### src/rtl/core_ctrl_fsm_if.sv
// Control bus between the core control FSM and the datapath/memory side.
// master = control FSM, slave = datapath and memory.
interface core_ctrl_fsm_if #(
    parameter int unsigned OPCODE_W = 7,
    parameter int unsigned STATE_W  = 3
);
    logic [OPCODE_W-1:0] opcode;
    logic                branch_taken;
    logic                mem_ready;
    logic                mem_req;
    logic                mem_we;
    logic                mem_addr_sel;
    logic                ir_write;
    logic                pc_write;
    logic                pc_src;
    logic                control_override;
    logic                alu_src_b;
    logic                reg_write;
    logic [1:0]          wb_sel;
    logic                instr_done;
    logic                illegal;
    logic [STATE_W-1:0]  state;

    modport master (
        input  opcode, branch_taken, mem_ready,
        output mem_req, mem_we, mem_addr_sel, ir_write, pc_write, pc_src,
               control_override, alu_src_b, reg_write, wb_sel, instr_done,
               illegal, state
    );

    modport slave (
        output opcode, branch_taken, mem_ready,
        input  mem_req, mem_we, mem_addr_sel, ir_write, pc_write, pc_src,
               control_override, alu_src_b, reg_write, wb_sel, instr_done,
               illegal, state
    );
endinterface

### src/rtl/core_ctrl_fsm.sv
// Multi-cycle fetch/decode/exec/mem/writeback sequencer for the PhilosophyV core.
// Enables are Mealy/Moore decodes of the current state; illegal is a sticky register.
module core_ctrl_fsm #(
    parameter int unsigned OPCODE_W = 7,
    parameter int unsigned STATE_W  = 3
) (
    input  logic           clk,
    input  logic           rst,
    core_ctrl_fsm_if.master bus
);
    localparam logic [OPCODE_W-1:0] OP_LOAD    = OPCODE_W'(7'b0000011);
    localparam logic [OPCODE_W-1:0] OP_STORE   = OPCODE_W'(7'b0100011);
    localparam logic [OPCODE_W-1:0] OP_ALU_IMM = OPCODE_W'(7'b0010011);
    localparam logic [OPCODE_W-1:0] OP_ALU_REG = OPCODE_W'(7'b0110011);
    localparam logic [OPCODE_W-1:0] OP_BRANCH  = OPCODE_W'(7'b1100011);
    localparam logic [OPCODE_W-1:0] OP_JAL     = OPCODE_W'(7'b1101111);

    typedef enum logic [2:0] {
        S_FETCH  = 3'd0,
        S_DECODE = 3'd1,
        S_EXEC   = 3'd2,
        S_MEM    = 3'd3,
        S_WB     = 3'd4,
        S_TRAP   = 3'd7
    } state_e;

    state_e state_q, state_d;
    logic   illegal_q;

    logic is_load, is_store, is_alu_imm, is_alu_reg, is_branch, is_jal, is_legal;

    logic       mem_req, mem_we, mem_addr_sel, ir_write, pc_write, pc_src;
    logic       control_override, alu_src_b, reg_write, instr_done;
    logic [1:0] wb_sel;

    assign is_load    = (bus.opcode == OP_LOAD);
    assign is_store   = (bus.opcode == OP_STORE);
    assign is_alu_imm = (bus.opcode == OP_ALU_IMM);
    assign is_alu_reg = (bus.opcode == OP_ALU_REG);
    assign is_branch  = (bus.opcode == OP_BRANCH);
    assign is_jal     = (bus.opcode == OP_JAL);
    assign is_legal   = is_load | is_store | is_alu_imm | is_alu_reg | is_branch | is_jal;

    // State register and sticky illegal flag
    always_ff @(posedge clk) begin
        if (rst) begin
            state_q   <= S_FETCH;
            illegal_q <= 1'b0;
        end else begin
            state_q <= state_d;
            if (state_d == S_TRAP) begin
                illegal_q <= 1'b1;
            end
        end
    end

    // Next-state and enable decode
    always_comb begin
        state_d          = state_q;
        mem_req          = 1'b0;
        mem_we           = 1'b0;
        mem_addr_sel     = 1'b0;
        ir_write         = 1'b0;
        pc_write         = 1'b0;
        pc_src           = 1'b0;
        control_override = 1'b1;
        alu_src_b        = 1'b0;
        reg_write        = 1'b0;
        wb_sel           = 2'd0;
        instr_done       = 1'b0;

        case (state_q)
            S_FETCH: begin
                mem_req = 1'b1;
                if (bus.mem_ready) begin
                    ir_write = 1'b1;
                    pc_write = 1'b1;
                    state_d  = S_DECODE;
                end
            end
            S_DECODE: begin
                state_d = is_legal ? S_EXEC : S_TRAP;
            end
            S_EXEC: begin
                if (is_alu_reg || is_alu_imm) begin
                    control_override = 1'b0;
                    alu_src_b        = is_alu_imm;
                    state_d          = S_WB;
                end else if (is_load || is_store) begin
                    alu_src_b = 1'b1;
                    state_d   = S_MEM;
                end else if (is_branch) begin
                    pc_write   = bus.branch_taken;
                    pc_src     = bus.branch_taken;
                    instr_done = 1'b1;
                    state_d    = S_FETCH;
                end else if (is_jal) begin
                    reg_write  = 1'b1;
                    wb_sel     = 2'd2;
                    pc_write   = 1'b1;
                    pc_src     = 1'b1;
                    instr_done = 1'b1;
                    state_d    = S_FETCH;
                end else begin
                    // IR is stable after DECODE, so this only guards against corruption
                    state_d = S_TRAP;
                end
            end
            S_MEM: begin
                mem_req      = 1'b1;
                mem_addr_sel = 1'b1;
                mem_we       = is_store;
                if (bus.mem_ready) begin
                    if (is_store) begin
                        instr_done = 1'b1;
                        state_d    = S_FETCH;
                    end else begin
                        state_d = S_WB;
                    end
                end
            end
            S_WB: begin
                reg_write        = 1'b1;
                wb_sel           = is_load ? 2'd1 : 2'd0;
                control_override = ~(is_alu_reg | is_alu_imm);
                instr_done       = 1'b1;
                state_d          = S_FETCH;
            end
            S_TRAP: begin
                state_d = S_TRAP;
            end
            default: begin
                state_d = S_FETCH;
            end
        endcase

        // Reset cycle presents the idle output set regardless of state
        if (rst) begin
            mem_req          = 1'b0;
            mem_we           = 1'b0;
            mem_addr_sel     = 1'b0;
            ir_write         = 1'b0;
            pc_write         = 1'b0;
            pc_src           = 1'b0;
            control_override = 1'b1;
            alu_src_b        = 1'b0;
            reg_write        = 1'b0;
            wb_sel           = 2'd0;
            instr_done       = 1'b0;
        end
    end

    assign bus.mem_req          = mem_req;
    assign bus.mem_we           = mem_we;
    assign bus.mem_addr_sel     = mem_addr_sel;
    assign bus.ir_write         = ir_write;
    assign bus.pc_write         = pc_write;
    assign bus.pc_src           = pc_src;
    assign bus.control_override = control_override;
    assign bus.alu_src_b        = alu_src_b;
    assign bus.reg_write        = reg_write;
    assign bus.wb_sel           = wb_sel;
    assign bus.instr_done       = instr_done;
    assign bus.illegal          = illegal_q;
    assign bus.state            = STATE_W'(state_q);
endmodule

### src/flat_wrapper.sv
// flat-port wrapper written by rule: the top's interface ports become plain ports
module core_ctrl_fsm_flat 
#(
    parameter int unsigned OPCODE_W = 7,
    parameter int unsigned STATE_W  = 3
)
  (clk, rst, bus_opcode, bus_branch_taken, bus_mem_ready, bus_mem_req, bus_mem_we, bus_mem_addr_sel, bus_ir_write, bus_pc_write, bus_pc_src, bus_control_override, bus_alu_src_b, bus_reg_write, bus_wb_sel, bus_instr_done, bus_illegal, bus_state);
  core_ctrl_fsm_if #(.OPCODE_W(OPCODE_W), .STATE_W(STATE_W)) bus_i ();
  input  logic clk;
  input  logic rst;
  input wire logic [$bits(bus_i.opcode)-1:0] bus_opcode;
  input wire logic [$bits(bus_i.branch_taken)-1:0] bus_branch_taken;
  input wire logic [$bits(bus_i.mem_ready)-1:0] bus_mem_ready;
  output wire logic [$bits(bus_i.mem_req)-1:0] bus_mem_req;
  output wire logic [$bits(bus_i.mem_we)-1:0] bus_mem_we;
  output wire logic [$bits(bus_i.mem_addr_sel)-1:0] bus_mem_addr_sel;
  output wire logic [$bits(bus_i.ir_write)-1:0] bus_ir_write;
  output wire logic [$bits(bus_i.pc_write)-1:0] bus_pc_write;
  output wire logic [$bits(bus_i.pc_src)-1:0] bus_pc_src;
  output wire logic [$bits(bus_i.control_override)-1:0] bus_control_override;
  output wire logic [$bits(bus_i.alu_src_b)-1:0] bus_alu_src_b;
  output wire logic [$bits(bus_i.reg_write)-1:0] bus_reg_write;
  output wire logic [$bits(bus_i.wb_sel)-1:0] bus_wb_sel;
  output wire logic [$bits(bus_i.instr_done)-1:0] bus_instr_done;
  output wire logic [$bits(bus_i.illegal)-1:0] bus_illegal;
  output wire logic [$bits(bus_i.state)-1:0] bus_state;
  assign bus_i.opcode = bus_opcode;
  assign bus_i.branch_taken = bus_branch_taken;
  assign bus_i.mem_ready = bus_mem_ready;
  assign bus_mem_req = bus_i.mem_req;
  assign bus_mem_we = bus_i.mem_we;
  assign bus_mem_addr_sel = bus_i.mem_addr_sel;
  assign bus_ir_write = bus_i.ir_write;
  assign bus_pc_write = bus_i.pc_write;
  assign bus_pc_src = bus_i.pc_src;
  assign bus_control_override = bus_i.control_override;
  assign bus_alu_src_b = bus_i.alu_src_b;
  assign bus_reg_write = bus_i.reg_write;
  assign bus_wb_sel = bus_i.wb_sel;
  assign bus_instr_done = bus_i.instr_done;
  assign bus_illegal = bus_i.illegal;
  assign bus_state = bus_i.state;
  core_ctrl_fsm #(.OPCODE_W(OPCODE_W), .STATE_W(STATE_W)) u_core (.clk(clk), .rst(rst), .bus(bus_i));
endmodule
### config.mk
export PLATFORM = ihp-sg13g2
export DESIGN_NAME = core_ctrl_fsm_flat
export DESIGN_NICKNAME = d
export VERILOG_FILES = /design/src/rtl/core_ctrl_fsm_if.sv /design/src/rtl/core_ctrl_fsm.sv /design/src/flat_wrapper.sv
export SDC_FILE = /design/constraint.sdc
export NUM_CORES = 1
export LEC_CHECK = 0
export BUFFER_PORTS_ARGS = -buffer_cell sg13g2_buf_2
export CORE_AREA = 18 18 81 84
export DETAILED_ROUTE_END_ITERATION = 8
export DIE_AREA = 0 0 99 102
export PLACE_DENSITY = 0.51
export SKIP_CTS_REPAIR_TIMING = 1
export SLEW_MARGIN = 20
export SYNTH_ARGS = -nofsm -noshare
export SYNTH_HDL_FRONTEND = slang
export SYNTH_SLANG_ARGS = --single-unit
export TNS_END_PERCENT = 10
### constraint.sdc
create_clock -name clk -period 1.7 [get_ports clk]
set_clock_uncertainty 0.05 [all_clocks]
set_input_delay 0.51 -clock clk [delete_from_list [all_inputs] [get_ports clk]]
set_output_delay 0.51 -clock clk [all_outputs]
set_load 0.03 [all_outputs]
### ihp-sg13g2_excerpts/config.mk
# From ihp-sg13g2/config.mk (excerpt)
# A value set with ?= is a default, which the design's own settings replace.
export DONT_USE_CELLS += \
sg13g2_lgcp_1 \
sg13g2_sighold \
sg13g2_slgcp_1 \
sg13g2_dfrbp_2
export IO_PLACER_V ?= Metal2
export IO_PLACER_H ?= Metal3
export CORE_MARGIN ?= 17.5
export PLACE_DENSITY ?= 0.65
export MIN_ROUTING_LAYER    ?= Metal2
export MAX_ROUTING_LAYER    ?= Metal5
### ihp-sg13g2_excerpts/tech.lef
# From ihp-sg13g2/lef/sg13g2_tech.lef (excerpt)
LAYER Metal1
  TYPE ROUTING ;
  DIRECTION HORIZONTAL ;
  PITCH 0.42 ;
  WIDTH 0.16 ;
END Metal1
LAYER Metal2
  TYPE ROUTING ;
  DIRECTION VERTICAL ;
  PITCH 0.48 ;
  WIDTH 0.20 ;
END Metal2
LAYER Metal3
  TYPE ROUTING ;
  DIRECTION HORIZONTAL ;
  PITCH 0.42 ;
  WIDTH 0.20 ;
END Metal3
LAYER Metal4
  TYPE ROUTING ;
  DIRECTION VERTICAL ;
  PITCH 0.48 ;
  WIDTH 0.20 ;
END Metal4
LAYER Metal5
  TYPE ROUTING ;
  DIRECTION HORIZONTAL ;
  PITCH 0.42 ;
  WIDTH 0.20 ;
END Metal5
# From ihp-sg13g2/lef/sg13g2_stdcell.lef (excerpt)
SITE CoreSite
  CLASS CORE ;
  SIZE 0.48 BY 3.78 ;
END CoreSite
### ihp-sg13g2_excerpts/setRC.tcl
# From ihp-sg13g2/setRC.tcl (excerpt)
# Resistance in kohm and capacitance in pF, per um of wire. Final timing uses extracted values instead.
set_layer_rc -layer Metal2 -resistance 2.53519E-03 -capacitance 1.69121E-04
set_layer_rc -layer Metal3 -resistance 1.54329E-03 -capacitance 1.82832E-04
set_layer_rc -layer Metal4 -resistance 6.31424E-04 -capacitance 1.66454E-04
set_layer_rc -layer Metal5 -resistance 6.84051E-04 -capacitance 8.57431E-05
set_wire_rc -signal -resistance 2.07259E-03 -capacitance 1.73072E-04
set_wire_rc -clock -resistance 2.48603E-03 -capacitance 1.44812E-04
### ihp-sg13g2_excerpts/cells.lib
/* An excerpt, not the whole library; the values are those that the flow read. It holds, for a
   selection of cell families, the type with the most instances after synthesis of run 1. It also
   covers part of the worst setup path after layout of run 1. Delay tables are given for some arcs
   of that path. Everything else is left out. */
/* ihp-sg13g2/lib/sg13g2_stdcell_typ_1p20V_25C.lib */
library (sg13g2_stdcell_typ_1p20V_25C) {
  delay_model : table_lookup;
  capacitive_load_unit (1,pf);
  leakage_power_unit : "1pW";
  time_unit : "1ns";
  voltage_unit : "1V";
  input_threshold_pct_fall : 50;
  input_threshold_pct_rise : 50;
  nom_temperature : 25;
  nom_voltage : 1.2;
  output_threshold_pct_fall : 50;
  output_threshold_pct_rise : 50;
  slew_lower_threshold_pct_fall : 20;
  slew_lower_threshold_pct_rise : 20;
  slew_upper_threshold_pct_fall : 80;
  slew_upper_threshold_pct_rise : 80;
  operating_conditions (sg13g2_stdcell_typ_1p20V_25C) {
    process : 1;
    temperature : 25;
    voltage : 1.2;
  }
  lu_table_template (TIMING_DELAY_7x7ds1) {
    variable_1 : input_net_transition;
    variable_2 : total_output_net_capacitance;
  }
  cell (sg13g2_a21oi_1) {
    area : 9.072;
    cell_leakage_power : 114.477;
    pin (Y) {
      direction : "output";
      function : "!((A1*A2)+B1)";
      max_capacitance : 0.3;
    }
    pin (A1) {
      direction : "input";
      capacitance : 0.00301392;
      rise_capacitance : 0.00298592;
      fall_capacitance : 0.00304192;
    }
    pin (A2) {
      direction : "input";
      capacitance : 0.00304949;
      rise_capacitance : 0.00309582;
      fall_capacitance : 0.00300316;
    }
    pin (B1) {
      direction : "input";
      capacitance : 0.00287829;
      rise_capacitance : 0.0029488;
      fall_capacitance : 0.00280779;
    }
  }
  cell (sg13g2_and2_1) {
    area : 9.072;
    cell_leakage_power : 137.61;
    pin (X) {
      direction : "output";
      function : "(A*B)";
      max_capacitance : 0.3;
    }
    pin (A) {
      direction : "input";
      capacitance : 0.00254256;
      rise_capacitance : 0.00254437;
      fall_capacitance : 0.00254074;
    }
    pin (B) {
      direction : "input";
      capacitance : 0.00253612;
      rise_capacitance : 0.0025895;
      fall_capacitance : 0.00248274;
    }
  }
  cell (sg13g2_buf_2) {
    area : 9.072;
    pin (X) {
      direction : "output";
      function : "A";
      max_capacitance : 0.6;
      timing () {
        related_pin : "A";
        timing_sense : positive_unate;
        timing_type : combinational;
        cell_rise (TIMING_DELAY_7x7ds1) {
          index_1 ("0.0186, 0.0966, 0.174, 0.3294, 0.6408, 1.263, 2.5074");
          index_2 ("0.001, 0.0468, 0.078, 0.1296, 0.216, 0.36, 0.6");
          values ( \
            "0.0560683, 0.126202, 0.169967, 0.241918, 0.362315, 0.562233, 0.895548", \
            "0.0935084, 0.164723, 0.20844, 0.280341, 0.400506, 0.601202, 0.934418", \
            "0.117733, 0.190429, 0.234213, 0.306203, 0.42641, 0.626761, 0.960431", \
            "0.152792, 0.229717, 0.272788, 0.344359, 0.46425, 0.664215, 0.997503", \
            "0.200937, 0.287749, 0.330368, 0.401223, 0.520785, 0.719891, 1.05289", \
            "0.26609, 0.368462, 0.411913, 0.48229, 0.601108, 0.800279, 1.13212", \
            "0.354724, 0.48041, 0.528316, 0.600564, 0.719995, 0.917843, 1.24889" \
          );
        }
      }
    }
    pin (A) {
      direction : "input";
      capacitance : 0.00261926;
      rise_capacitance : 0.002663;
      fall_capacitance : 0.00257552;
    }
  }
  cell (sg13g2_dfrbpq_1) {
    area : 48.9888;
    cell_leakage_power : 510.516;
    pin (Q) {
      direction : "output";
      function : "IQ";
      max_capacitance : 0.3;
    }
    pin (CLK) {
      direction : "input";
      capacitance : 0.00276968;
      rise_capacitance : 0.00296935;
      fall_capacitance : 0.00253673;
    }
    pin (D) {
      direction : "input";
      capacitance : 0.00141962;
      rise_capacitance : 0.00140953;
      fall_capacitance : 0.00142972;
    }
    pin (RESET_B) {
      direction : "input";
      capacitance : 0.00508666;
      rise_capacitance : 0.00509659;
      fall_capacitance : 0.00507838;
    }
    ff (IQ,IQN) {
      clear : "RESET_B'";
      clocked_on : "CLK";
      next_state : "D";
    }
  }
  cell (sg13g2_nand2_1) {
    area : 7.2576;
    cell_leakage_power : 81.2456;
    pin (Y) {
      direction : "output";
      function : "!(A*B)";
      max_capacitance : 0.3;
    }
    pin (A) {
      direction : "input";
      capacitance : 0.00288593;
      rise_capacitance : 0.00292764;
      fall_capacitance : 0.00284422;
    }
    pin (B) {
      direction : "input";
      capacitance : 0.00297812;
      rise_capacitance : 0.00309603;
      fall_capacitance : 0.0028602;
    }
  }
  cell (sg13g2_nand3b_1) {
    area : 12.7008;
    pin (Y) {
      direction : "output";
      function : "!(!A_N*B*C)";
      max_capacitance : 0.3;
      timing () {
        related_pin : "A_N";
        timing_sense : positive_unate;
        timing_type : combinational;
        cell_fall (TIMING_DELAY_7x7ds1) {
          index_1 ("0.0186, 0.0966, 0.174, 0.3294, 0.6408, 1.263, 2.5074");
          index_2 ("0.001, 0.0234, 0.039, 0.0648, 0.108, 0.18, 0.3");
          values ( \
            "0.0761481, 0.214057, 0.307378, 0.461502, 0.71923, 1.14883, 1.86472", \
            "0.107709, 0.245637, 0.339225, 0.493611, 0.751407, 1.18122, 1.89755", \
            "0.127132, 0.265134, 0.35891, 0.513288, 0.772956, 1.2013, 1.91731", \
            "0.155041, 0.292877, 0.386609, 0.541097, 0.799201, 1.22905, 1.94541", \
            "0.192686, 0.330485, 0.424028, 0.578499, 0.836764, 1.26663, 1.98261", \
            "0.239366, 0.381156, 0.473999, 0.627672, 0.88559, 1.31557, 2.03175", \
            "0.293573, 0.447047, 0.540555, 0.693723, 0.950757, 1.38022, 2.09688" \
          );
        }
      }
    }
    pin (A_N) {
      direction : "input";
      capacitance : 0.00222256;
      rise_capacitance : 0.00225252;
      fall_capacitance : 0.00219259;
    }
    pin (B) {
      direction : "input";
      capacitance : 0.00297309;
      rise_capacitance : 0.00307879;
      fall_capacitance : 0.00286738;
    }
    pin (C) {
      direction : "input";
      capacitance : 0.00298984;
      rise_capacitance : 0.00311115;
      fall_capacitance : 0.00286853;
    }
  }
  cell (sg13g2_nor2_1) {
    area : 7.2576;
    cell_leakage_power : 82.9235;
    pin (Y) {
      direction : "output";
      function : "!(A+B)";
      max_capacitance : 0.3;
    }
    pin (A) {
      direction : "input";
      capacitance : 0.00304068;
      rise_capacitance : 0.00301218;
      fall_capacitance : 0.00306918;
    }
    pin (B) {
      direction : "input";
      capacitance : 0.00291906;
      rise_capacitance : 0.00299277;
      fall_capacitance : 0.00284534;
    }
  }
  cell (sg13g2_or2_2) {
    area : 10.8864;
    pin (X) {
      direction : "output";
      function : "(A+B)";
      max_capacitance : 0.6;
      timing () {
        related_pin : "A";
        timing_sense : positive_unate;
        timing_type : combinational;
        cell_rise (TIMING_DELAY_7x7ds1) {
          index_1 ("0.0186, 0.0966, 0.174, 0.3294, 0.6408, 1.263, 2.5074");
          index_2 ("0.001, 0.0468, 0.078, 0.1296, 0.216, 0.36, 0.6");
          values ( \
            "0.0665774, 0.138187, 0.181841, 0.253497, 0.373248, 0.57258, 0.9042", \
            "0.108122, 0.1805, 0.224137, 0.295809, 0.415702, 0.615435, 0.946755", \
            "0.136502, 0.211023, 0.254588, 0.326215, 0.44597, 0.645295, 0.977219", \
            "0.177926, 0.256542, 0.299929, 0.371243, 0.490749, 0.68987, 1.02176", \
            "0.236795, 0.324088, 0.367198, 0.438144, 0.557071, 0.75584, 1.08746", \
            "0.316974, 0.418307, 0.462263, 0.532233, 0.650012, 0.848211, 1.17891", \
            "0.418586, 0.544411, 0.594478, 0.661636, 0.780244, 0.976053, 1.30641" \
          );
        }
      }
    }
    pin (A) {
      direction : "input";
      capacitance : 0.00245609;
      rise_capacitance : 0.00244437;
      fall_capacitance : 0.00246782;
    }
    pin (B) {
      direction : "input";
      capacitance : 0.00228363;
      rise_capacitance : 0.00233603;
      fall_capacitance : 0.00223122;
    }
  }
}
# Word level (Yosys, flattened, before mapping)
# Cells that the tools add are included.
[totals]
reg_bits = 4
inputBits = 11
out_inout_bits = 16
elab_cells = 77
[op_classes]
n_eq_ne = 12
mux = 52
bitwise = 7
n_reduce_logical = 4
[op_table]
columns = ["cell", "count"]
rows = [
  ["1-bit two-way mux", 33],
  ["3-bit two-way mux", 8],
  ["3-bit one-hot mux with 5 select lines", 1],
  ["7-bit by 6-bit == test with 1-bit output, second input constant", 2],
  ["7-bit == test, second input constant", 2],
  ["2-bit two-way mux", 5],
  ["3-bit == test, second input constant", 3],
  ["7-bit by 2-bit == test with 1-bit output, second input constant", 1],
  ["7-bit by 5-bit == test with 1-bit output, second input constant", 1],
  ["3-bit by 2-bit == test with 1-bit output, second input constant", 2],
  ["1-bit bitwise OR", 6],
  ["1-bit one-hot mux with 2 select lines", 3],
  ["2-bit one-hot mux with 2 select lines", 1],
  ["3-bit by 1-bit == test with 1-bit output, second input constant", 1],
  ["3-bit logical NOT", 1],
  ["1-bit one-hot mux with 3 select lines", 1],
  ["1-bit logical OR", 2],
  ["2-bit OR reduction", 1],
  ["1-bit NOT", 1],
]

# Depth between registers and ports, before layout
# Gate-level depths: netlist of run 1.
[depth]
word_depth = 9
ltp_mapped = 7

# Worst setup path after synthesis of run 1
# OpenSTA, ideal clock, no wires.
[synth_path]
path_kind = "in2out"
from = "in bus_opcode[4]"
to = "out bus_pc_write"
t_arrival_ps = 1326
required_time_ps = 1140
setup_slack_ps = -186
path_stages = 5
n_path_buf = 0
path_cell_list = "nand3b_1 > nor3_1 > nand3_1 > a21oi_2 > or2_1"
[synth_via]
elab_chain_len = 7
word_cells_on_any_way = 14
[synth_rtl]
columns = ["element", "line_no", "rtl"]
rows = [
  ["start, declared", "flat_wrapper.sv:11", "input wire logic [$bits(bus_i.opcode)-1:0] bus_opcode;"],
  ["7-bit == test", "core_ctrl_fsm.sv:41", "assign is_jal = (bus.opcode == OP_JAL);"],
  ["1-bit two-way mux", "core_ctrl_fsm.sv:97", "end else if (is_jal) begin"],
  ["1-bit two-way mux", "core_ctrl_fsm.sv:92", "end else if (is_branch) begin"],
  ["1-bit two-way mux", "core_ctrl_fsm.sv:89", "end else if (is_load || is_store) begin"],
  ["1-bit two-way mux *", "core_ctrl_fsm.sv:85", "if (is_alu_reg || is_alu_imm) begin"],
  ["1-bit one-hot mux with 2 select lines *", "core_ctrl_fsm.sv:72", "case (state_q)"],
  ["1-bit two-way mux *", "core_ctrl_fsm.sv:138", "if (rst) begin"],
  ["end, declared", "flat_wrapper.sv:18", "output wire logic [$bits(bus_i.pc_write)-1:0] bus_pc_write;"],
]
# Mark *: on every way between the ends. The rest lies on a longest branch, timed or not.

# Worst setup path after layout of run 1
# Same ends and word-level chain as after synthesis.

# The excerpt's cells in the synthesized netlist of run 1
[synth_cell_usage]
columns = ["lib_cell", "count", "total_area_um2"]
rows = [
  ["nor2_1", 9, 65.3],
  ["nand2_1", 6, 43.5],
  ["a21oi_1", 5, 45.4],
  ["dfrbpq_1", 4, 196.0],
  ["and2_1", 4, 36.3],
  ["nand3b_1", 3, 38.1],
  ["other types (18)", 41, 433.6],
  ["all cells", 72, 858.2],
]

# Cell delays on the worst setup path of the routed design of run 1
# With extracted wires. A load is pins plus wire; the timer also models wire resistance, so a delay can differ from the table's value at that load.
[layout_path_start]
path_kind = "in2out"
input_arrival_ns = 0.5100
[layout_arcs]
columns = ["lib_cell", "pins", "edge_in_out", "input_wire_delay_ns", "in_slew_ns", "output_load_pF", "cell_delay_ns"]
rows = [
  ["buf_16", "A to X", "fall to fall", 0.0002, 0.0005, 0.0071, 0.0556],
  ["nand3b_1", "A_N to Y", "fall to fall", 0.0001, 0.0168, 0.0159, 0.1671],
  ["nor3_2", "C to Y", "fall to rise", 0.0001, 0.1519, 0.0085, 0.1164],
  ["nand3_1", "B to Y", "rise to fall", 0.0001, 0.1052, 0.0152, 0.1731],
  ["a21oi_2", "B1 to Y", "fall to rise", 0.0002, 0.1489, 0.0084, 0.1020],
  ["or2_2", "A to X", "rise to rise", 0.0001, 0.0790, 0.0031, 0.1021],
  ["buf_2", "A to X", "rise to rise", 0.0000, 0.0256, 0.0329, 0.1080],
]
[layout_path_end]
t_arrival_ns = 1.3356
required_time_ns = 1.1400
setup_slack_ns = -0.1956

==> run_results.csv, run 1 <==
group,metric,value,unit
power,power_density,451,mW/mm²
setup_path,cp_max_fo,3,
setup_path,worst_setup_path_start_kind,"primary input",
synth,synth_cell_types,24,
power,pwr-share-clk,9.2,%
synth,synth_seq_cells,4,
floorplanning,tap_cells,0,
synth,synth.avg_cell_area,11.9,µm²
global_routing,grt_usage,3.60,%
synth,ys_warn_count,1,
run,cap_violations,0,
layout,area_growth,65.5,%
setup_path,worstPathRequired,1.14,ns
power,ir_drop,2.23,mV
cts,cts_tree,"built",
sta,period_share,112,%
global_routing,grt_pass1_vias,696,
cts,cts_buffer_depth,2,
placed_design,hpwl,2220,µm
global_routing,overflow,0,
power,pwr-share-seq,34.5,%
setup_path,arrival,1.34,ns
setup_path,crit_type,"in -> out",
cts,cts-root-buf,"buf_2",
detailed_routing,wl_per_cell,20.0,µm
sta,rsz0062_at_grt,"true",
synth,syn_inst,72,
layout,nets,141,
detailed_routing,ant_nets,0,
layout,fin_area,0.00142,mm²
floorplanning,initial_core_util,21.4,%
placed_design,placed_area,0.00128,mm²
power,power.internal,0.000378,W
sta,worst_pin_slew,0.194,ns
layout,drive_above_1_share,29.7,%
cts,cts.sink_count,4,
synth,synth_seq_area_share,22.8,%
layout,fin_util,35.4,%
sta,hold_viol_final,0,
sta,whs,0.282,ns
synth,synthFlopType,"dfrbpq_1",
status,outcome,"complete, but fails checks",
sta,finalSetupViolCount,7,
floorplanning,rows,17,
floorplanning,num_io_pins,27,
sta,fin_crit,1.90,ns
cts,cts.reportedPaths.clkPinSlew,0.03,ns
detailed_routing,viasPerCell,5.05,
setup_path,end_kind,"primary output",
sta,timing.slew.headroom,92.3,%
sta,drv_slew,0,
detailed_routing,first_pass_iters,4,
detailed_routing,vias,646,
worst_hold_path,hp-class,"reg -> reg",
placed_design,pre_cts_slack,-0.205,ns
power,leakage,167,nW
power,swShare,41.0,%
synth,syn_area,858,µm²
global_routing,grt_max_degree,9,
power,p_sw,0.000262,W
floorplanning,core,0.00401,mm²
detailed_routing,drc,0,
sta,max_freq,0.528,GHz
cts,cts_buffers,3,
detailed_routing,drt-initial-drc-count,35,
global_routing,antenna_found_initial,0,
placed_design,portBuffers,26,
power,p_comb_share,56.3,%
detailed_routing,wl,2560,µm
sta,worst_slack,-0.196,ns
cts,clock_latency,0.14,ns
floorplanning,fp.dieH,102,µm
power,power,0.000640,W
cts,htreeDepth,1,
global_routing,grt_pass1_wl,4010,µm
status,violations,"negative setup slack",
floorplanning,die-area,0.0101,mm²
floorplanning,die_w,99,µm
placed_design,gp_congestion,0.470,
layout,n_antenna_cell,0,
sta,drv_fanout,0,
[critical path, cell delays in order]
cell	delay, ns
buf_16	0.06
nand3b_1	0.17
nor3_2	0.12
nand3_1	0.17
a21oi_2	0.10
or2_2	0.10
buf_2	0.11
[cell families (layout without fill, tap and decap cells)]
family          count (synthesis)  after routing  synth area share, %
xor+xnor                        2              2                 3.38
flops                           4              4                 22.8
buf+inv                         4             57                 4.86
other cells                     1              4                0.846
compound gates                 11             11                 12.9
simple gates                   50             50                 55.2
[synthesized netlist by cell type, drive strengths merged (2+ instances only)]
cell | count | area (µm²)
nor2b | 5 | 45.4
nor4 | 2 | 32.7
nor2 | 9 | 65.3
or2 | 2 | 18.1
dfrbpq | 4 | 196
nor3 | 7 | 63.5
xor2 | 2 | 29.0
inv | 2 | 10.9
buf | 2 | 30.8
nand3 | 3 | 27.2
nand2 | 6 | 43.5
and4 | 2 | 29.0
a21oi | 7 | 74.4
nand3b | 3 | 38.1
nand2b | 4 | 36.3
and2 | 4 | 36.3
o21ai | 4 | 36.3
[path summary, 6_finish.rpt]
check | startpoint | to | slack [ns] | cells past startpoint
worst min-delay path | u_core.bus.illegal | u_core.bus.illegal | 0.28 | 2
worst max-delay path | bus_opcode[4] | bus_pc_write | -0.20 | 7
worst min register to register | u_core.bus.illegal | u_core.bus.illegal | 0.28 | 2
worst max register to register | u_core.bus.state[1] | u_core.bus.illegal | 0.58 | 6
[per-stage QoR]
step / std cells / setup TNS (ns)
6_report: 128 / -1.05
3_5_place_dp: 125 / -1.23
3_3_place_gp: 125 / -1.09
4_1_cts: 128 / -1.28
5_1_grt: 128 / -1.73
2_1_floorplan: 75 / -0.297
[state kept, by name, indices dropped and copies added (netlist names)]
signal              flops
u_core.bus.illegal      1
u_core.bus.state        3
[layer usage]
layer	GRT usage [%]	wire length, µm	up-vias
Metal1	-	-	364
Metal2	9.03	1490	278
Metal3	5.69	1050	4
Metal4	0	16	0
Metal5	0	0	-
[layout make-up]
type / instances / area [µm²]
fillers: 281 / 2590
multi-input cells: 63 / 628
repair buffers: 52 / 528
flip-flops and latches: 4 / 196
tie cells: 4 / 29.0
clock buffers: 3 / 27.2
inverters: 2 / 12.7
[layout by cell type (no fill, tap or decap), types with 2 or more instances in the layout]
cell type,synthesis,routed
a21oi_1,5,5
a21oi_2,2,2
and2_1,4,3
and4_1,2,2
buf_1,1,25
buf_16,0,2
buf_2,0,26
buf_8,1,2
dfrbpq_1,4,4
nand2_1,6,6
nand2b_1,4,4
nand3_1,3,3
nand3b_1,3,3
nor2_1,9,8
nor2b_1,5,5
nor3_1,7,6
o21ai_1,4,4
tiehi,1,4
xor2_1,2,2
[power groups by stage]
stage	Combinational (W)	Clock (W)	Sequential, W
2_1_floorplan	0.000224	0	0.000242
3_3_place_gp	0.000355	0	0.000221
3_5_place_dp	0.000353	0	0.000222
4_1_cts	0.000355	0.0000613	0.000221
5_1_grt	0.000397	0.0000663	0.000226
6_report	0.000361	0.0000589	0.000221
No activity file was read; power rests on OpenSTA's default activity.
==> run 2: changes to the inputs <==
--- a/config.mk
+++ b/config.mk
@@ -5,11 +5,14 @@
 export SDC_FILE = /design/constraint.sdc
 export NUM_CORES = 1
 export LEC_CHECK = 0
+export ABC_CLOCK_PERIOD_IN_PS = 1700
 export BUFFER_PORTS_ARGS = -buffer_cell sg13g2_buf_2
 export CORE_AREA = 18 18 81 84
+export CTS_CLUSTER_DIAMETER = 100
 export DETAILED_ROUTE_END_ITERATION = 8
 export DIE_AREA = 0 0 99 102
 export PLACE_DENSITY = 0.51
+export SETUP_SLACK_MARGIN = 0.4
 export SKIP_CTS_REPAIR_TIMING = 1
 export SLEW_MARGIN = 20
 export SYNTH_ARGS = -nofsm -noshare
==> run_results.csv, run 2 (synthesized netlist as in run 1, its figures left out) <==
group,metric,value,unit
global_routing,grt.busiest_layer,"Metal2",
cts,htreeDepth,1,
detailed_routing,first_pass_iters,4,
worst_hold_path,hold_depth,2,
sta,rsz0062_at_grt,"true",
global_routing,grt_usage,3.60,%
floorplanning,fp.dieH,102,µm
status,outcome,"complete, but fails checks",
floorplanning,rows,17,
setup_path,r2r_end,"u_core.bus.illegal",
layout,nets,141,
global_routing,antenna_found_initial,0,
sta,worst_slack,-0.193,ns
floorplanning,initial_core_util,21.4,%
global_routing,grt_pass1_vias,696,
sta,max_freq,0.528,GHz
sta,fin_crit,1.89,ns
layout,instances_no_fill,128,
placed_design,hpwl,2220,µm
power,ir_drop,2.96,mV
sta,drv_fanout,0,
floorplanning,num_io_pins,27,
floorplanning,core,0.00401,mm²
cts,cts_tree,"built",
placed_design,gp_congestion,0.470,
detailed_routing,vias,633,
worst_hold_path,min_to,"u_core.bus.illegal",
detailed_routing,drc,0,
worst_hold_path,hold_start,"u_core.bus.illegal",
setup_path,worst_setup_path_start_kind,"primary input",
power,power_density,431,mW/mm²
layout,final_common_cell,"buf_2",
floorplanning,tap_cells,0,
setup_path,worstPathRequired,1.14,ns
placed_design,place_inst,125,
setup_path,end_kind,"primary output",
detailed_routing,wl,2550,µm
setup_path,r2r_setup_slack,0.61,ns
setup_path,crit_family,"simple AND/OR/NAND/NOR gates",
setup_path,r2r.worst_path.cells,6,
placed_design,placed_area,0.00128,mm²
floorplanning,die-area,0.0101,mm²
placed_design,portBuffers,26,
setup_path,cpMaxStageDelayCell,"nand3b_1",
sta,drv_slew,0,
run,cap_violations,0,
global_routing,use_metal2,9.03,%
layout,n_antenna_cell,0,
global_routing,grt_max_degree,9,
setup_path,cp_max_fo,3,
sta,finalSetupViolCount,7,
layout,fin_area,0.00156,mm²
sta,timing.slew.headroom,92.2,%
detailed_routing,viasPerCell,4.95,
setup_path,cpPeakStageDelay,0.17,ns
cts,cts_buffer_depth,2,
worst_hold_path,hp-class,"reg -> reg",
global_routing,use_metal4,0,%
layout,fill_cells,272,
layout,most-common-layout-cells,"24 x buf_2, 22 x buf_1, 8 x nor2_1, 6 x nand2_1",
power,leakage,163,nW
layout,area_growth,81.4,%
cts,cts-root-buf,"buf_2",
setup_path,arrival,1.33,ns
setup_path,path_cells,"buf_16, nand3b_1, nor3_2, nand3_1, a21oi_2, or2_2, buf_2",
sta,period_share,111,%
cts,cts.sink_count,4,
detailed_routing,ant_nets,0,
layout,drive_above_1_share,35.9,%
setup_path,rr_startpoint,"u_core.bus.state[1]",
cts,clock_latency,0.14,ns
detailed_routing,drt-initial-drc-count,22,
global_routing,use_metal3,5.69,%
layout,largest_reg_flops,3,
sta,worst_pin_slew,0.194,ns
sta,fin_setup_tns,-1.05,ns
global_routing,overflow,0,
status,violations,"negative setup slack",
cts,cts.reportedPaths.clkPinSlew,0.03,ns
setup_path,crit_type,"in -> out",
detailed_routing,wl_per_cell,19.9,µm
placed_design,pre_cts_slack,-0.205,ns
cts,cts_buffers,3,
floorplanning,die_w,99,µm
global_routing,grt_pass1_wl,4010,µm
setup_path,worst-path-buf-inv,2,
sta,hold_viol_final,0,
-- run 2: worst reg2reg max path, stage delays in order (launching register included) --
cell and delay [ns]:
dfrbpq_2 0.21, nor2b_1 0.13, buf_1 0.13, nand3b_1 0.18, o21ai_1 0.14, o21ai_1 0.07
a21oi_1 0.07
-- run 2: power by group --
| part | internal [W] | switching, W | total [W] |
|---|---|---|---|
| Combinational | 0.000178 | 0.000209 | 0.000388 |
| Sequential | 0.000189 | 0.0000354 | 0.000224 |
| Clock | 0.0000344 | 0.0000247 | 0.0000592 |
-- run 2: how the worst max path moves through the flow --
stage                     endpoint  depth (start not counted)          start
floorplan             bus_pc_write                          5  bus_opcode[4]
global placement      bus_pc_write                          7  bus_opcode[4]
detailed placement    bus_pc_write                          7  bus_opcode[4]
CTS                   bus_pc_write                          7  bus_opcode[4]
global route        bus_instr_done                          8  bus_opcode[4]
finish                bus_pc_write                          7  bus_opcode[4]
-- run 2: cell type report --
type,instances,area [µm²],share of cell area (%)
multi-input cells,63,648,41.6
repair buffers,52,640,41.1
flip-flops and latches,4,200,12.8
tie cells,4,29.0,1.86
clock buffers,3,27.2,1.75
inverters,2,12.7,0.816
-- run 2: metrics by stage --
step           total power, W  util [%]  hold slack, ns
4_1_cts              0.000637      32.7           0.287
6_report             0.000671      38.8           0.279
3_3_place_gp         0.000576      32.0           0.277
2_1_floorplan        0.000466         -           0.344
5_1_grt              0.000722      38.8           0.299
3_5_place_dp         0.000575      32.0           0.278
-- run 2: per-layer routing --
metal | share of wire [%] | vias up | wire length [µm]
Metal1 | - | 364 | -
Metal2 | 58 | 259 | 1480
Metal3 | 40 | 10 | 1030
Metal4 | 1.5 | 0 | 39
Metal5 | 0 | - | 0
==> run 3: changes to the inputs <==
--- a/config.mk
+++ b/config.mk
@@ -8,6 +8,7 @@
 export ABC_CLOCK_PERIOD_IN_PS = 1700
 export BUFFER_PORTS_ARGS = -buffer_cell sg13g2_buf_2
 export CORE_AREA = 18 18 81 84
+export CTS_BUF_LIST = sg13g2_buf_8 sg13g2_buf_16
 export CTS_CLUSTER_DIAMETER = 100
 export DETAILED_ROUTE_END_ITERATION = 8
 export DIE_AREA = 0 0 99 102
==> constraint.sdc (replaced) <==
create_clock -name clk -period 1.7 [get_ports clk]
set_clock_uncertainty 0.05 [all_clocks]
set_input_delay 0 -clock clk [delete_from_list [all_inputs] [get_ports clk]]
set_output_delay 0 -clock clk [all_outputs]
set_load 0.03 [all_outputs]
==> run_results.csv, run 3 (synthesized netlist as in run 1, its figures left out) <==
group,metric,value,unit
global_routing,grt_pass1_vias,564,
detailed_routing,wl,2290,µm
placed_design,gp_congestion,0.471,
status,outcome,"completed",
detailed_routing,vias,547,
layout,drive_above_1_share,30.8,%
layout,multi_input_area,613,µm²
placed_design,portBuffers,26,
layout,fin_util,29.2,%
power,power_density,609,mW/mm²
cts,cts-root-buf,"buf_8",
sta,rsz0062_at_grt,"false",
setup_path,worst_setup_path_start_kind,"register",
setup_path,cp_max_fo,8,
global_routing,grt_max_degree,9,
cts,cts_tree,"built",
detailed_routing,ant_nets,0,
cts,clock_latency,0.12,ns
placed_design,hpwl,1970,µm
power,ir_drop,2.53,mV
sta,fin_crit,1.10,ns
cts,cts.reportedPaths.clkPinSlew,0.02,ns
layout,nets,117,
layout,n_antenna_cell,0,
sta,worst_pin_slew,0.265,ns
sta,hold_viol_final,0,
setup_path,worstPathRequired,1.65,ns
floorplanning,tap_cells,0,
floorplanning,num_io_pins,27,
global_routing,grt_pass1_wl,3590,µm
run,cap_violations,0,
layout,fill_cells,290,
cts,cts_buffers,3,
sta,finalSetupViolCount,0,
layout,final_common_cell,"buf_2",
sta,drv_fanout,0,
floorplanning,die-area,0.0101,mm²
layout,area_growth,36.4,%
sta,max_freq,0.908,GHz
floorplanning,fp.dieH,102,µm
detailed_routing,drc,0,
sta,drv_slew,0,
power,leakage,180,nW
setup_path,arrival,1.05,ns
cts,cts_buffer_depth,2,
sta,timing.slew.headroom,89.4,%
worst_hold_path,hp-class,"in -> reg",
placed_design,place_inst,101,
layout,ff_latch_area,196,µm²
detailed_routing,first_pass_iters,4,
layout,most-common-layout-cells,"26 x buf_2, 9 x nor2_1, 7 x nor3_1, 6 x nand2_1",
floorplanning,initial_core_util,21.4,%
setup_path,crit_type,"reg -> out",
detailed_routing,viasPerCell,5.26,
setup_path,end_kind,"primary output",
sta,whs,0.00589,ns
layout,instances_no_fill,104,
global_routing,antenna_found_initial,0,
detailed_routing,drt-initial-drc-count,69,
floorplanning,core,0.00401,mm²
detailed_routing,wl_per_cell,22.0,µm
global_routing,grt_usage,3.34,%
cts,htreeDepth,1,
floorplanning,die_w,99,µm
sta,period_share,64.8,%
global_routing,overflow,0,
layout,largest_reg_flops,3,
sta,fin_setup_tns,0,ns
cts,cts.sink_count,4,
floorplanning,rows,17,
==> run 3: changes by cell type in the layout (fill, tap and decap cells not counted), sizes merged <==
cell,before,now
buf,55,31
==> run 3: layout make-up <==
type | instances | share of cell area [%]
multi-input cells | 63 | 52.4
repair buffers | 28 | 21.4
flip-flops and latches | 4 | 16.7
clock buffers | 3 | 6.05
tie cells | 4 | 2.48
inverters | 2 | 0.930
==> run 3: report_power, final <==
group          internal (W)  switching [W]
combinational      0.000134       0.000207
clock              0.000129      0.0000336
sequential         0.000186      0.0000234
==> run 3: per-layer routing <==
layer / wire, µm / GRT usage (%) / vias to the layer above
Metal5: 0 / 0 / -
Metal2: 1380 / 9.17 / 226
Metal1: - / - / 313
Metal3: 881 / 4.65 / 8
Metal4: 33 / 0 / 0
==> run 3: path summary, 6_finish.rpt <==
kind / endpoint / cells after the start / startpoint / slack [ns]
worst min register to register: u_core.bus.illegal / 2 / u_core.bus.illegal / 0.29
worst max register to register: u_core.bus.state[0] / 6 / u_core.bus.state[1] / 0.64
worst max-delay path: bus_instr_done / 8 / u_core.bus.state[1] / 0.60
worst min-delay path: u_core.bus.state[0] / 2 / rst / 0.006
==> run 3: stage by stage <==
step	area (µm²)	setup WS [ns]	power, W
detailed placement	1100	0.653	0.000556
global placement	1100	0.625	0.000559
CTS	1170	0.587	0.000722
global route	1170	0.463	0.000764
finish	1170	0.599	0.000713
floorplan	880	0.542	0.000464
==> run 3: worst max-delay path: stages (launching register included) <==
cell and delay [ns]:
dfrbpq_1 0.19, buf_1 0.16, nand2_1 0.11, nor2_1 0.07, nand3_1 0.09, o21ai_1 0.06, nand2b_1 0.08, o21ai_1 0.05
buf_2 0.14
